--- config.mk ---
export PLATFORM = ihp-sg13g2
export DESIGN_NAME = gpr_wb_arbiter
export DESIGN_NICKNAME = d
export VERILOG_FILES = /design/src/rtl/gpr_wb_arbiter.sv
export SDC_FILE = /design/constraint.sdc
export NUM_CORES = 1
export LEC_CHECK = 0
export ABC_AREA = 1
export BUFFER_PORTS_ARGS = -buffer_cell sg13g2_buf_2
export CAP_MARGIN = 20
export CELL_PAD_IN_SITES_DETAIL_PLACEMENT = 0
export CELL_PAD_IN_SITES_GLOBAL_PLACEMENT = 2
export CORE_ASPECT_RATIO = 1.4
export CORE_UTILIZATION = 39
export CTS_BUF_LIST = sg13g2_buf_4
export CTS_CLUSTER_SIZE = 6
export DETAILED_ROUTE_END_ITERATION = 10
export PLACE_DENSITY = 0.88
export REMOVE_ABC_BUFFERS = 1
export SLEW_MARGIN = 20
export SYNTH_ARGS = -nofsm -noshare
export SYNTH_HDL_FRONTEND = slang
export SYNTH_SLANG_ARGS = --single-unit
--- constraint.sdc ---
create_clock -name clk -period 1.35 [get_ports clk]
set_clock_uncertainty 0.05 [all_clocks]
set_input_delay 0.27 -clock clk [delete_from_list [all_inputs] [get_ports clk]]
set_output_delay 0.27 -clock clk [all_outputs]
set_load 0.02 [all_outputs]
--- src/rtl/gpr_wb_arbiter.sv ---
// Two-requester GPR writeback arbiter: per-requester FIFOs, round-robin drain into a
// registered single write port, plus a pending-write scoreboard for decode hazards.
module gpr_wb_arbiter #(
    parameter int FIFO_DEPTH = 2,
    parameter int ADDR_W     = 5,
    parameter int DATA_W     = 32
) (
    input  logic              clk,
    input  logic              reset,
    input  logic              req0_valid,
    output logic              req0_ready,
    input  logic [ADDR_W-1:0] req0_addr,
    input  logic [DATA_W-1:0] req0_data,
    input  logic              req1_valid,
    output logic              req1_ready,
    input  logic [ADDR_W-1:0] req1_addr,
    input  logic [DATA_W-1:0] req1_data,
    output logic              gpr_we_,
    output logic [ADDR_W-1:0] gpr_wr_addr,
    output logic [DATA_W-1:0] gpr_wr_data,
    input  logic [ADDR_W-1:0] chk_addr_0,
    input  logic [ADDR_W-1:0] chk_addr_1,
    output logic              chk_hazard_0,
    output logic              chk_hazard_1,
    output logic              idle
);
    localparam int PTR_W = $clog2(FIFO_DEPTH);
    localparam int CNT_W = PTR_W + 1;
    localparam logic [CNT_W-1:0] FULL = CNT_W'(FIFO_DEPTH);

    logic [1:0]        in_valid;
    logic [ADDR_W-1:0] in_addr [2];
    logic [DATA_W-1:0] in_data [2];
    logic [ADDR_W-1:0] chk_addr [2];

    logic [ADDR_W-1:0] q_addr [2][FIFO_DEPTH];
    logic [DATA_W-1:0] q_data [2][FIFO_DEPTH];
    logic [PTR_W-1:0]  wr_ptr [2];
    logic [PTR_W-1:0]  rd_ptr [2];
    logic [CNT_W-1:0]  count  [2];
    logic              rr_pri1;

    logic [1:0] ready;
    logic [1:0] push;
    logic [1:0] pop;
    logic [1:0] not_empty;
    logic [1:0] hazard;
    logic [FIFO_DEPTH-1:0] slot_valid [2];
    logic [PTR_W-1:0] off;

    assign in_valid    = {req1_valid, req0_valid};
    assign in_addr[0]  = req0_addr;
    assign in_addr[1]  = req1_addr;
    assign in_data[0]  = req0_data;
    assign in_data[1]  = req1_data;
    assign chk_addr[0] = chk_addr_0;
    assign chk_addr[1] = chk_addr_1;

    // Writes to r0 complete the handshake but never occupy a FIFO slot.
    always_comb begin
        not_empty = '0;
        ready     = '0;
        push      = '0;
        pop       = '0;
        for (int s = 0; s < 2; s++) begin
            not_empty[s] = (count[s] != '0);
            ready[s]     = ~reset & (count[s] != FULL);
            push[s]      = in_valid[s] & ready[s] & (in_addr[s] != '0);
        end
        pop[0] = not_empty[0] & (~not_empty[1] | ~rr_pri1);
        pop[1] = not_empty[1] & (~not_empty[0] | rr_pri1);
    end

    always_ff @(posedge clk) begin
        for (int s = 0; s < 2; s++) begin
            if (push[s]) begin
                q_addr[s][wr_ptr[s]] <= in_addr[s];
                q_data[s][wr_ptr[s]] <= in_data[s];
            end
        end
    end

    always_ff @(posedge clk) begin
        if (reset) begin
            for (int s = 0; s < 2; s++) begin
                wr_ptr[s] <= '0;
                rd_ptr[s] <= '0;
                count[s]  <= '0;
            end
            rr_pri1     <= 1'b0;
            gpr_we_     <= 1'b1;
            gpr_wr_addr <= '0;
            gpr_wr_data <= '0;
        end else begin
            for (int s = 0; s < 2; s++) begin
                if (push[s]) wr_ptr[s] <= wr_ptr[s] + PTR_W'(1);
                if (pop[s])  rd_ptr[s] <= rd_ptr[s] + PTR_W'(1);
                count[s] <= count[s] + CNT_W'(push[s]) - CNT_W'(pop[s]);
            end
            if (pop[0]) begin
                gpr_we_     <= 1'b0;
                gpr_wr_addr <= q_addr[0][rd_ptr[0]];
                gpr_wr_data <= q_data[0][rd_ptr[0]];
            end else if (pop[1]) begin
                gpr_we_     <= 1'b0;
                gpr_wr_addr <= q_addr[1][rd_ptr[1]];
                gpr_wr_data <= q_data[1][rd_ptr[1]];
            end else begin
                gpr_we_ <= 1'b1;
            end
            // Priority only flips when both sides actually competed.
            if (&not_empty) rr_pri1 <= ~rr_pri1;
        end
    end

    always_comb begin
        off    = '0;
        hazard = '0;
        for (int s = 0; s < 2; s++) begin
            slot_valid[s] = '0;
            for (int i = 0; i < FIFO_DEPTH; i++) begin
                off              = PTR_W'(i) - rd_ptr[s];
                slot_valid[s][i] = ({1'b0, off} < count[s]);
            end
        end
        for (int k = 0; k < 2; k++) begin
            if (chk_addr[k] != '0) begin
                for (int s = 0; s < 2; s++) begin
                    for (int i = 0; i < FIFO_DEPTH; i++) begin
                        if (slot_valid[s][i] && (q_addr[s][i] == chk_addr[k])) hazard[k] = 1'b1;
                    end
                end
                if (!gpr_we_ && (gpr_wr_addr == chk_addr[k])) hazard[k] = 1'b1;
            end
        end
    end

    assign chk_hazard_0 = hazard[0];
    assign chk_hazard_1 = hazard[1];
    assign req0_ready   = ready[0];
    assign req1_ready   = ready[1];
    assign idle         = (count[0] == '0) & (count[1] == '0) & gpr_we_;

endmodule
; ---- Word-level counts from Yosys, hierarchy flattened
; Memories as Yosys holds them, arrays and structs flattened.
; Cells that the tools add are included.
[op_classes]
n_addsub = 12
mul = 0
div_mod_pow = 0
n_lt_le_gt_ge = 10
eq_ne = 12
shifts = 0
n_mux = 63
bitwise = 26
n_reduce_logical = 23
[ops]
columns = op, count
row1 = 32-bit 2-to-1 mux, 10
row2 = 64-bit 2-to-1 mux, 2
row3 = 32-bit demux with 1-bit select, 2
row4 = 5-bit equality test, 10
row5 = 5-bit 2-to-1 mux, 10
row6 = 1-bit 2-to-1 mux, 33
row7 = 10-bit 2-to-1 mux, 2
row8 = 5-bit nonzero test, 4
row9 = 1-bit logical AND, 12
row10 = 1-bit AND, 10
row11 = 5-bit demux with 1-bit select, 2
row12 = "2-bit >= comparator, second input constant", 4
row13 = 1-bit by 2-bit < comparator with 1-bit output, 4
row14 = 1-bit NOT with 2-bit output, 4
row15 = 1-bit OR, 8
row16 = 2-bit nonzero test, 3
row17 = "1-bit adder, second input constant", 4
row18 = 2-bit by 1-bit adder with 2-bit output, 2
row19 = 2-bit zero test, 2
row20 = "2-bit by 1-bit < comparator with 1-bit output, second input constant", 2
row21 = 2-bit 2-to-1 mux, 2
row22 = "2-bit != test, second input constant", 2
row23 = 1-bit NOT, 4
row24 = "1-bit subtractor, first input constant", 4
row25 = other kinds (3), 4
[word_totals]
ff_bits = 39
latch_bits = 0
ramBits = 156
romBits = 0
inputBits = 88
out_inout_bits = 43
wordCells = 155
memories = 5
[memory_table]
columns = name, depth, width, rd, rd_clocked_by_memory_dff, write_ports, line
row1 = q_data, 2, 64, 2, 0, 2, 37  ; logic [DATA_W-1:0] q_data [2][FIFO_DEPTH];
row2 = q_addr, 2, 10, 2, 0, 2, 36  ; logic [ADDR_W-1:0] q_addr [2][FIFO_DEPTH];
row3 = count, 2, 2, 2, 0, 2, 40  ; logic [CNT_W-1:0] count [2];
row4 = rd_ptr, 2, 1, 2, 0, 2, 39  ; logic [PTR_W-1:0] rd_ptr [2];
row5 = wr_ptr, 2, 1, 2, 0, 2, 38  ; logic [PTR_W-1:0] wr_ptr [2];

; ---- Logic depth before layout (Yosys ltp)
; Gate-level depths: netlist of the first run.
[logic_depth]
word_depth = 9
depth_mapped = 10

; ---- Worst setup path before layout of the first run
; No wires, ideal clock.
[synth_path]
path_kind = in2out
start = input chk_addr_1[2]
end = output chk_hazard_1
arrival_time_ns = 0.924
required_ns = 1.030
setup_slack_ns = 0.106
stages = 7
n_path_buf = 1
path_cell_list = buf_1 > xnor2_1 > nand2_1 > nor3_1 > nor2_1 > nor2b_1 > nor2b_1
[synth_between]
elab_chain_cells = 8
[synth_rtl]
columns = item, line
row1 = "start, declared", 22  ; input logic [ADDR_W-1:0] chk_addr_1,
row2 = 5-bit equality test, 130  ; if (slot_valid[s][i] && (q_addr[s][i] == chk_addr[k])) hazard[k] = 1'b1;
row3 = 1-bit logical AND, 130
row4 = 1-bit 2-to-1 mux (4 in series), 130
row5 = 1-bit 2-to-1 mux, 133  ; if (!gpr_we_ && (gpr_wr_addr == chk_addr[k])) hazard[k] = 1'b1;
row6 = 1-bit 2-to-1 mux *, 127  ; if (chk_addr[k] != '0) begin
row7 = "end, declared", 24  ; output logic chk_hazard_1,
; Mark *: on every way between the ends. The rest lies on a longest branch, timed or not.

==> flow_metrics.env, run 1 <==
export IMPL_cellInternalPower_mw=12.0
export IMPL_avgRoutedWirePerCell_um=22.6
export IMPL_synth_warning_count=1
export IMPL_setup_worst_path_start_class="flip-flop"
export IMPL_worst_ir_drop_vdd_uv=14300
export IMPL_cellPowerDensity_nw_per_um2=637
export IMPL_portBuffers=130
export IMPL_globalplace_congestion=0.492
export IMPL_ys_top_cells_by_count="sg13g2_o21ai_1, sg13g2_nand2_1, sg13g2_dfrbpq_1"
export IMPL_cts_htree_levels=5
export IMPL_p_switching_mw=2.98
export IMPL_setup_viol=3
export IMPL_layout_setup_ws_ns=-0.168
export IMPL_global_route_wire_length_before_repair_um=54900
export IMPL_p_sw_share_pct=19.9
export IMPL_post_synth_num_cell_types=24
export IMPL_detailedRoute_firstPassIterationCount=4
export IMPL_maxSlewViolCount=0
export IMPL_p_leak_nw=1480
export IMPL_grtUsageTotal_pct=7.66
export IMPL_initial_utilization_pct=39.7
export IMPL_tightestPinTransition_ns=0.279
export IMPL_layout_area_overhead_vs_synth_pct=31.6
export IMPL_drt_initial_drc_count=300
export IMPL_power_clock_fraction_pct=18.1
export IMPL_synthDominantAreaCellType="sg13g2_dfrbpq_1"
export IMPL_standard_cell_rows=66
export IMPL_critical_path_arrival_ns=1.20
export IMPL_clock_tree_from_tritoncts="built"
export IMPL_synth_sequential_area_ratio_pct=53.5
export IMPL_failed_checks="fanout limit, setup timing"
export IMPL_comb_power_share_pct=16.3
export IMPL_post_route_min_period_ns=1.52
export IMPL_postRouteAntennaNets=0
export IMPL_cp_max_fo=4
export IMPL_well_tap_count=0
export IMPL_die_area_um2=62200
export IMPL_post_synth_inst_count=1095
export IMPL_gr_total_overflow=0
export IMPL_final_net_count=1701
export IMPL_number_of_primary_i_o_pins=131
export IMPL_timing_critical_path_required_ns=1.03
export IMPL_syn_mean_instance_area_um2=16.3
export IMPL_yosys_top_cells_area="sg13g2_dfrbpq_1, sg13g2_o21ai_1, sg13g2_nand2_1"
export IMPL_synth_area_um2=17900
export IMPL_fin_util_pct=52.2
export IMPL_core_area_um2=45000
export IMPL_post_synth_top_count_cell="sg13g2_o21ai_1"
export IMPL_synth_top_area_share_pct=53.5
export IMPL_post_route_drc_count=0
export IMPL_insertion_delay_ns=0.41
export IMPL_numCtsBuffers=49
export IMPL_grt_max_degree=17
export IMPL_die_height_um=288
export IMPL_type_of_the_most_critical_hold_path="in2reg"
export IMPL_share_of_final_layout_standard_cells_stronger_than_drive_strength_1_pct=21.3
export IMPL_rsz_0062_raised_after_global_routing="yes"
export IMPL_grt_antenna_before_repair=0
export IMPL_max_fanout_violation_count=1
export IMPL_hpwlAfterDp_um=27800
export IMPL_ys_ff_latch=195
export IMPL_antenna_diode_count=0
export IMPL_num_vias=8086
export IMPL_maxSlewHeadroom_pct=88.9
export IMPL_chipWidth_um=216
export IMPL_worstSetupEndpointType="output port"
export IMPL_finalCritPeriodShare_pct=112
export IMPL_detail_route_vias_per_cell=5.01
export IMPL_ctsRootBufferMaster="sg13g2_buf_4"
export IMPL_drv_max_cap_violation_count=0
export IMPL_clock_sinks=195
export IMPL_cts_max_path_buffers=3
export IMPL_hold_slack_ns=0.0435
export IMPL_timing_setup_critical_path_class="reg2out"
export IMPL_report_final_hold_viol_count=0
export IMPL_clk_pin_slew_ns=0.05
export IMPL_timing_fmax_mhz=659
export IMPL_run_status="finished, violations left"
export IMPL_seq_power_share_pct=65.5
export IMPL_ys_dominant_reg_cell="sg13g2_dfrbpq_1"
export IMPL_number_of_global_route_vias_before_repair=8245
export IMPL_routed_wirelength_um=36400
[cell type report]
cell class              count  area (um2)
fillers                  2634       21500
flip-flops and latches    195        9610
multi-input cells         732        6920
repair buffers            346        4280
tie cells                 195        1420
clock buffers              49         711
inverters                  94         539
clock inverters             3        16.3
[cell usage in the layout (no fill, tap or decap), drive strengths merged]
cell,n
buf,327
o21ai,267
nand2,239
tiehi,195
dfrbpq,195
inv,97
nand2b,79
dlygate4sd3,68
mux2,37
nor2,33
xnor2,29
xor2,18
a21oi,9
nor2b,7
nor3,7
nand3,5
nor4,2
[sequential cells by signal, summed over array words and instances (netlist names)]
name / cells
gpr_wr_data: 32
rr_pri1: 1
wr_ptr: 2
gpr_we_: 1
q_data: 128
rd_ptr: 2
q_addr: 20
gpr_wr_addr: 5
count: 4
[final timing paths]
check | to | cells after the start | start | slack (ns)
worst max register to register | q_addr[0][2] | 10 | count[0][0] | 0.06
worst min-delay path | q_data[0][83] | 3 | req1_data[19] | 0.04
worst max-delay path | chk_hazard_0 | 9 | rd_ptr[0][1] | -0.17
worst min register to register | q_data[0][8] | 2 | q_data[0][8] | 0.24
[timing repair]
action	4_1_cts	5_1_grt
resized for setup	52	73
hold buffers	46	22
gates cloned	0	0
pin swaps	11	18
endpoints found under the hold margin	87	42
endpoints found under the setup margin	3	113
setup buffers	15	23
[logic make-up after synthesis]
group	Yosys count	synth area share, %
compound gates	276	14.1
xor+xnor	47	3.82
buf+inv	167	8.39
flops	195	53.5
mux	37	3.76
other cells	1	0.0406
simple gates	372	16.4
[routing by layer]
metal,share of wire (%),vias up,routed length [um],global-route usage (%)
Metal1,-,4517,-,-
Metal2,57,3502,20600,19.4
Metal3,42,65,15200,11.8
Metal4,1.7,2,616,0
Metal5,0.0055,-,2,0
[worst max-delay path, cell delays in order (launching register included)]
cell	delay, ns
sg13g2_dfrbpq_2	0.23
sg13g2_nand2_2	0.06
sg13g2_nand2_2	0.05
sg13g2_nand2_2	0.05
sg13g2_nor2b_2	0.09
sg13g2_nand2_1	0.07
sg13g2_nand3_1	0.06
sg13g2_nor2_2	0.04
sg13g2_nor2b_1	0.05
sg13g2_buf_2	0.10
[power groups by stage]
stage,combinational [mW],sequential [mW],clock (mW)
after floorplan,1.43,9.80,0
after global placement,2.15,9.87,0
after detailed placement,2.18,9.89,0
after CTS,2.32,9.82,2.78
after global routing,2.73,9.90,3.04
final,2.45,9.82,2.71
[through the flow]
step	setup TNS (ns)	setup WS, ns	cell area [um2]	cells	power (mW)
finish	-0.438	-0.168	23500	1614	15.0
CTS	-0.480	-0.191	22500	1571	14.9
floorplan	-31.18	-0.454	18300	1216	11.2
detailed placement	-8.80	-0.153	20800	1458	12.1
global placement	-7.20	-0.126	20800	1458	12.0
global route	-1.90	-0.309	23500	1614	15.7
(Power assumes the default switching activity.)
==> run 2, diff against run 1 <==
- CORE_ASPECT_RATIO: 1.4 -> 0.8
==> run 2 against run 1 <==
Against the previous run: the flow still finishes with violations (fanout limit, setup timing); sequential power is essentially flat; total power decreased by 0.54%; clock-buffer cell count unchanged; combinational power is 2% lower; routed wire length shrank 3.1%; non-clock buffer count decreased by 17; sequential share of layout area increased by 0.73 points; final area fell by 1.8%.
==> flow_metrics.env, run 2 (synthesis gave the netlist of run 1 again) <==
export IMPL_run_status="finished, violations left"
export IMPL_maxSlewViolCount=0
export IMPL_die_area_um2=62100
export IMPL_layout_area_overhead_vs_synth_pct=29.2
export IMPL_post_route_drc_count=0
export IMPL_worst_ir_drop_vdd_uv=10300
export IMPL_drv_max_cap_violation_count=0
export IMPL_die_height_um=226
export IMPL_grt_antenna_before_repair=0
export IMPL_share_of_final_layout_standard_cells_stronger_than_drive_strength_1_pct=20.4
export IMPL_ctsRootBufferMaster="sg13g2_buf_4"
export IMPL_dr_wl_metal3_um=16600
export IMPL_dp_slack_ns=-0.0935
export IMPL_well_tap_count=0
export IMPL_worstSetupEndpointType="output port"
export IMPL_crit_path_frequent_cell="sg13g2_nor2b_1"
export IMPL_global_route_wire_length_before_repair_um=54700
export IMPL_globalplace_congestion=0.502
export IMPL_timing_critical_path_slowest_cell_delay_ns=0.26
export IMPL_num_vias=7903
export IMPL_wl_metal4_um=286
export IMPL_antenna_diode_count=0
export IMPL_number_of_global_route_vias_before_repair=8498
export IMPL_insertion_delay_ns=0.39
export IMPL_path_delay_family="simple AND/OR/NAND/NOR gates"
export IMPL_combined_area_of_the_multi_input_logic_cells_um2=6880
export IMPL_timing_setup_critical_path_class="reg2out"
export IMPL_detailedRoute_firstPassIterationCount=4
export IMPL_type_of_the_most_critical_hold_path="in2reg"
export IMPL_number_of_primary_i_o_pins=131
export IMPL_report_final_hold_viol_count=0
export IMPL_p_leak_nw=1500
export IMPL_layout_area_seq_um2=9600
export IMPL_setup_worst_path_start_class="flip-flop"
export IMPL_flip_flop_count_of_the_largest_register_after_layout=128
export IMPL_routed_wirelength_um=35300
export IMPL_core_area_um2=45100
export IMPL_grtUsageTotal_pct=7.46
export IMPL_crit_chain="xnor2_1 -> nor2b_1 -> nand2_1 -> nand3_1 -> nor2_2 -> nor2b_1 -> buf_2"
export IMPL_timing_critical_path_required_ns=1.03
export IMPL_clock_tree_from_tritoncts="built"
export IMPL_setup_viol=3
export IMPL_standard_cell_rows=50
export IMPL_tightestPinTransition_ns=0.216
export IMPL_critical_path_arrival_ns=1.22
export IMPL_drt_metal2_wl_um=18500
export IMPL_timing_fmax_mhz=651
export IMPL_layout_setup_ws_ns=-0.186
export IMPL_fin_util_pct=51.2
export IMPL_critical_path_n_buffers_inverters=1
export IMPL_cts_max_path_buffers=3
export IMPL_cellPowerDensity_nw_per_um2=646
export IMPL_hold_depth=3
export IMPL_final_net_count=1684
export IMPL_gr_total_overflow=0
export IMPL_clock_sinks=195
export IMPL_drt_initial_drc_count=247
export IMPL_final_layout_fill_cell_count=2666
export IMPL_timing_reg2reg_worst_path_depth=9
export IMPL_cts_htree_levels=5
export IMPL_clk_pin_slew_ns=0.04
export IMPL_most_common_layout_cells="sg13g2_o21ai_1, sg13g2_nand2_1, sg13g2_tiehi"
export IMPL_chipWidth_um=274
export IMPL_finalSetupTns_ns=-0.406
export IMPL_cp_max_fo=4
export IMPL_cp_num_cells=7
export IMPL_grt_max_degree=17
export IMPL_maxSlewHeadroom_pct=91.4
export IMPL_initial_utilization_pct=39.6
export IMPL_failed_checks="fanout limit, setup timing"
export IMPL_final_common_cell="sg13g2_o21ai_1"
export IMPL_numCtsBuffers=49
export IMPL_avgRoutedWirePerCell_um=22.1
export IMPL_rsz_0062_raised_after_global_routing="yes"
export IMPL_timing_critical_path_slowest_stage_cell="sg13g2_dfrbpq_1"
export IMPL_post_route_min_period_ns=1.54
export IMPL_detail_route_vias_per_cell=4.95
export IMPL_finalCritPeriodShare_pct=114
export IMPL_hpwlAfterDp_um=27300
export IMPL_portBuffers=130
export IMPL_max_fanout_violation_count=1
export IMPL_postRouteAntennaNets=0
==> run 2: cell types whose count changed in the layout (fill, tap and decap cells not counted), sizes merged <==
cell | previous run | this run
buf | 327 | 334
dlygate4sd3 | 68 | 44
==> run 2: power by group <==
group	switching, mW	internal (mW)	total, mW
Sequential	0.470	9.34	9.81
Combinational	1.10	1.28	2.39
Clock	1.37	1.34	2.70
Total	2.94	12.0	14.9
==> run 2: cell type report <==
type | count | area share (%)
Clock buffer | 49 | 3.08
Clock inverter | 3 | 0.0708
Inverter | 94 | 2.30
Multi-Input combinational cell | 732 | 29.8
Sequential cell | 195 | 41.6
Tie cell | 195 | 6.13
Timing Repair Buffer | 329 | 17.0
==> run 2: metal layers <==
metal	share of wire (%)	global-route usage [%]
Metal3	47	13.1
Metal5	0	0
Metal4	0.81	0
Metal2	52	17.1
==> run 2: per-stage QoR <==
step	power [mW]	instances	instance area (um2)	hold slack [ns]
global placement	12.0	1464	21100	0.224
detailed placement	12.1	1465	21100	0.228
global route	15.6	1597	23100	0.0000812
finish	14.9	1597	23100	0.0290
CTS	14.9	1551	22300	0.00141
floorplan	11.2	1216	18300	0.214
==> run 2: tightest hold or removal path: stages <==
cell            delay [ns]
sg13g2_buf_2          0.06
sg13g2_inv_1          0.05
sg13g2_o21ai_1        0.06
==> run 2: worst paths after layout <==
path                            slack, ns          start              end
worst max register to register       0.03    count[0][2]  gpr_wr_data[29]
worst min register to register       0.24  q_data[0][70]    q_data[0][70]
worst max-delay path                -0.19  q_addr[0][12]     chk_hazard_0
worst min-delay path                 0.03   req0_data[1]     q_data[0][1]
==> run 2: what timing repair did <==
item,4_1_cts,5_1_grt
endpoints found under the hold margin,24,39
hold buffers,16,28
pin swaps,9,11
setup buffers,18,18
setup endpoints to repair,9,103
resized for setup,41,33
==> run 3, diff against run 2 <==
- CORE_ASPECT_RATIO: 0.8 -> 0.7
- RECOVER_POWER: not set -> 100
==> run 3 against run 2 <==
Against the previous run: the run still ends with fanout limit, setup timing unresolved; total power up 0.74%; critical path depth unchanged; sequential share of layout area down 0.30 points; via count up 2.0%; first-iteration DRC count down 16%; clock-buffer cell count unchanged; register-to-register slack worse by 0.12 ns; worst hold slack better by 0.0021 ns; clock power about the same; sequential power about the same; critical endpoint is now chk_hazard_1; largest cell class unchanged.
==> flow_metrics.env, run 3 (synthesis gave the netlist of run 1 again) <==
export IMPL_finished_layout_cell_area_um2=23200
export IMPL_final_common_cell="sg13g2_o21ai_1"
export IMPL_timing_fmax_mhz=648
export IMPL_cts_htree_levels=5
export IMPL_max_fanout_violation_count=1
export IMPL_path_delay_family="simple AND/OR/NAND/NOR gates"
export IMPL_initial_utilization_pct=40.2
export IMPL_layout_cells_non_filler=1601
export IMPL_layout_area_overhead_vs_synth_pct=30.1
export IMPL_timing_critical_path_slowest_stage_cell="sg13g2_dfrbpq_1"
export IMPL_die_height_um=214
export IMPL_clock_sinks=195
export IMPL_standard_cell_rows=46
export IMPL_num_vias=8064
export IMPL_cellPowerDensity_nw_per_um2=646
export IMPL_rsz_0062_raised_after_global_routing="yes"
export IMPL_crit_path_frequent_cell="sg13g2_nor2b_1"
export IMPL_clock_tree_from_tritoncts="built"
export IMPL_final_net_count=1688
export IMPL_portBuffers=130
export IMPL_post_route_drc_count=0
export IMPL_drt_initial_drc_count=208
export IMPL_antenna_diode_count=0
export IMPL_worst_r2r_setup_slack_ns=-0.09
export IMPL_failed_checks="fanout limit, setup timing"
export IMPL_dp_cells=1456
export IMPL_finalCritPeriodShare_pct=114
export IMPL_critical_path_n_buffers_inverters=1
export IMPL_drv_max_cap_violation_count=0
export IMPL_worst_ir_drop_vdd_uv=10700
export IMPL_final_layout_fill_cell_count=2646
export IMPL_grt_max_degree=17
export IMPL_number_of_primary_i_o_pins=131
export IMPL_combined_area_of_the_multi_input_logic_cells_um2=6890
export IMPL_tightestPinTransition_ns=0.246
export IMPL_r2r_end="q_data[0][43]"
export IMPL_run_status="finished, violations left"
export IMPL_timing_critical_path_slowest_cell_delay_ns=0.26
export IMPL_hold_slack_ns=0.0311
export IMPL_most_common_layout_cells="sg13g2_o21ai_1, sg13g2_nand2_1, sg13g2_tiehi"
export IMPL_hp_start="req1_data[24]"
export IMPL_clk_pin_slew_ns=0.05
export IMPL_ctsRootBufferMaster="sg13g2_buf_4"
export IMPL_timing_setup_critical_path_class="reg2out"
export IMPL_maxSlewHeadroom_pct=90.2
export IMPL_worstSetupEndpointType="output port"
export IMPL_avgRoutedWirePerCell_um=23.4
export IMPL_globalplace_congestion=0.502
export IMPL_number_of_global_route_vias_before_repair=8718
export IMPL_timing_critical_path_required_ns=1.03
export IMPL_gr_total_overflow=0
export IMPL_insertion_delay_ns=0.40
export IMPL_grtUsageTotal_pct=7.83
export IMPL_timing_reg2reg_worst_path_depth=12
export IMPL_worstHoldEndpoint="q_data[0][120]"
export IMPL_critical_path_reg2reg_startpoint="count[0][0]"
export IMPL_crit_chain="xnor2_1 -> nand2_1 -> nor3_2 -> nor2_1 -> nor2b_1 -> nor2b_1 -> buf_2"
export IMPL_setup_viol=118
export IMPL_detail_route_vias_per_cell=5.04
export IMPL_hold_depth=3
export IMPL_share_of_final_layout_standard_cells_stronger_than_drive_strength_1_pct=18.4
export IMPL_numCtsBuffers=49
export IMPL_chipWidth_um=291
export IMPL_critical_path_arrival_ns=1.22
export IMPL_die_area_um2=62200
export IMPL_hpwlAfterDp_um=29400
export IMPL_postRouteAntennaNets=0
export IMPL_cts_max_path_buffers=3
export IMPL_post_route_min_period_ns=1.54
export IMPL_maxSlewViolCount=0
export IMPL_core_area_um2=44400
export IMPL_setup_worst_path_start_class="flip-flop"
export IMPL_cp_max_fo=4
export IMPL_detailedRoute_firstPassIterationCount=4
export IMPL_report_final_hold_viol_count=0
export IMPL_type_of_the_most_critical_hold_path="in2reg"
export IMPL_placed_cell_area_um2=20600
export IMPL_layout_setup_ws_ns=-0.194
export IMPL_flip_flop_count_of_the_largest_register_after_layout=128
export IMPL_grt_antenna_before_repair=0
export IMPL_layout_area_seq_um2=9600
export IMPL_routed_wirelength_um=37500
export IMPL_global_route_wire_length_before_repair_um=56500
export IMPL_well_tap_count=0
export IMPL_p_leak_nw=1440
## run 3: changes by cell type in the layout (fill, tap and decap cells not counted), moves of 3 or more
cell | before | now
sg13g2_nor2_2 | 11 | 14
sg13g2_buf_2 | 151 | 120
sg13g2_dlygate4sd3_1 | 44 | 50
sg13g2_buf_1 | 75 | 104
sg13g2_buf_16 | 1 | 8
sg13g2_nor2_1 | 22 | 19
sg13g2_buf_8 | 44 | 35
## run 3: worst register-to-register path, stage delays in order (launching register included)
cell	delay, ns
sg13g2_dfrbpq_2	0.21
sg13g2_buf_2	0.10
sg13g2_buf_8	0.07
sg13g2_nor2_2	0.04
sg13g2_nor2_2	0.07
sg13g2_nand2_2	0.06
sg13g2_a21oi_1	0.14
sg13g2_buf_2	0.12
sg13g2_nand2_2	0.09
sg13g2_buf_8	0.10
sg13g2_buf_2	0.08
sg13g2_buf_1	0.08
sg13g2_o21ai_1	0.10
## run 3: report_power, final
group	internal [mW]	switching, mW
Sequential	9.33	0.486
Combinational	1.30	1.15
Clock	1.34	1.40
## run 3: area by class of cell
type	count	area share, %
clock buffer	49	3.06
clock inverter	3	0.0703
timing repair buffer	333	17.6
multi-input combinational	732	29.6
tie	195	6.09
inverter	94	2.26
sequential	195	41.3
## run 3: timing repair
item                                   in CTS  in global routing
setup buffers                              15                 28
pin swaps                                   7                 28
endpoints found under the hold margin      54                 24
gates cloned                                0                  0
hold buffers                               34                 16
setup endpoints to repair                  22                121
resized for setup                          44                101
## run 3: how the worst max path moves through the flow
stage | start | to | slack [ns] | cells after the start
floorplan | rd_ptr[0][0] | chk_hazard_0 | -0.45 | 8
finish | q_addr[0][18] | chk_hazard_1 | -0.19 | 7
detailed placement | req0_addr[4] | q_data[0][49] | -0.26 | 9
global route | q_addr[0][5] | chk_hazard_1 | -0.33 | 7
global placement | req0_addr[4] | q_addr[0][6] | -0.03 | 8
CTS | q_addr[0][10] | chk_hazard_0 | -0.21 | 8
## run 3: metal layers
metal / routed length (um) / GRT usage, % / part of all wire (%) / up-vias
Metal5: 6 / 0 / 0.016 / -
Metal4: 357 / 0.112 / 0.95 / 2
Metal3: 18800 / 15.0 / 50 / 57
Metal2: 18300 / 16.3 / 49 / 3511
Metal1: - / - / - / 4494
## run 3: metrics by stage
stage               setup WS (ns)  total power, mW  TNS, ns  utilization, %
finish                     -0.194             15.0    -4.14            52.3
global route               -0.334             15.7   -23.88            52.3
CTS                        -0.213             14.9   -0.489            49.9
detailed placement         -0.257             12.1    -4.67            46.4
global placement          -0.0315             12.0   -0.158            46.4
floorplan                  -0.454             11.2   -31.18               -
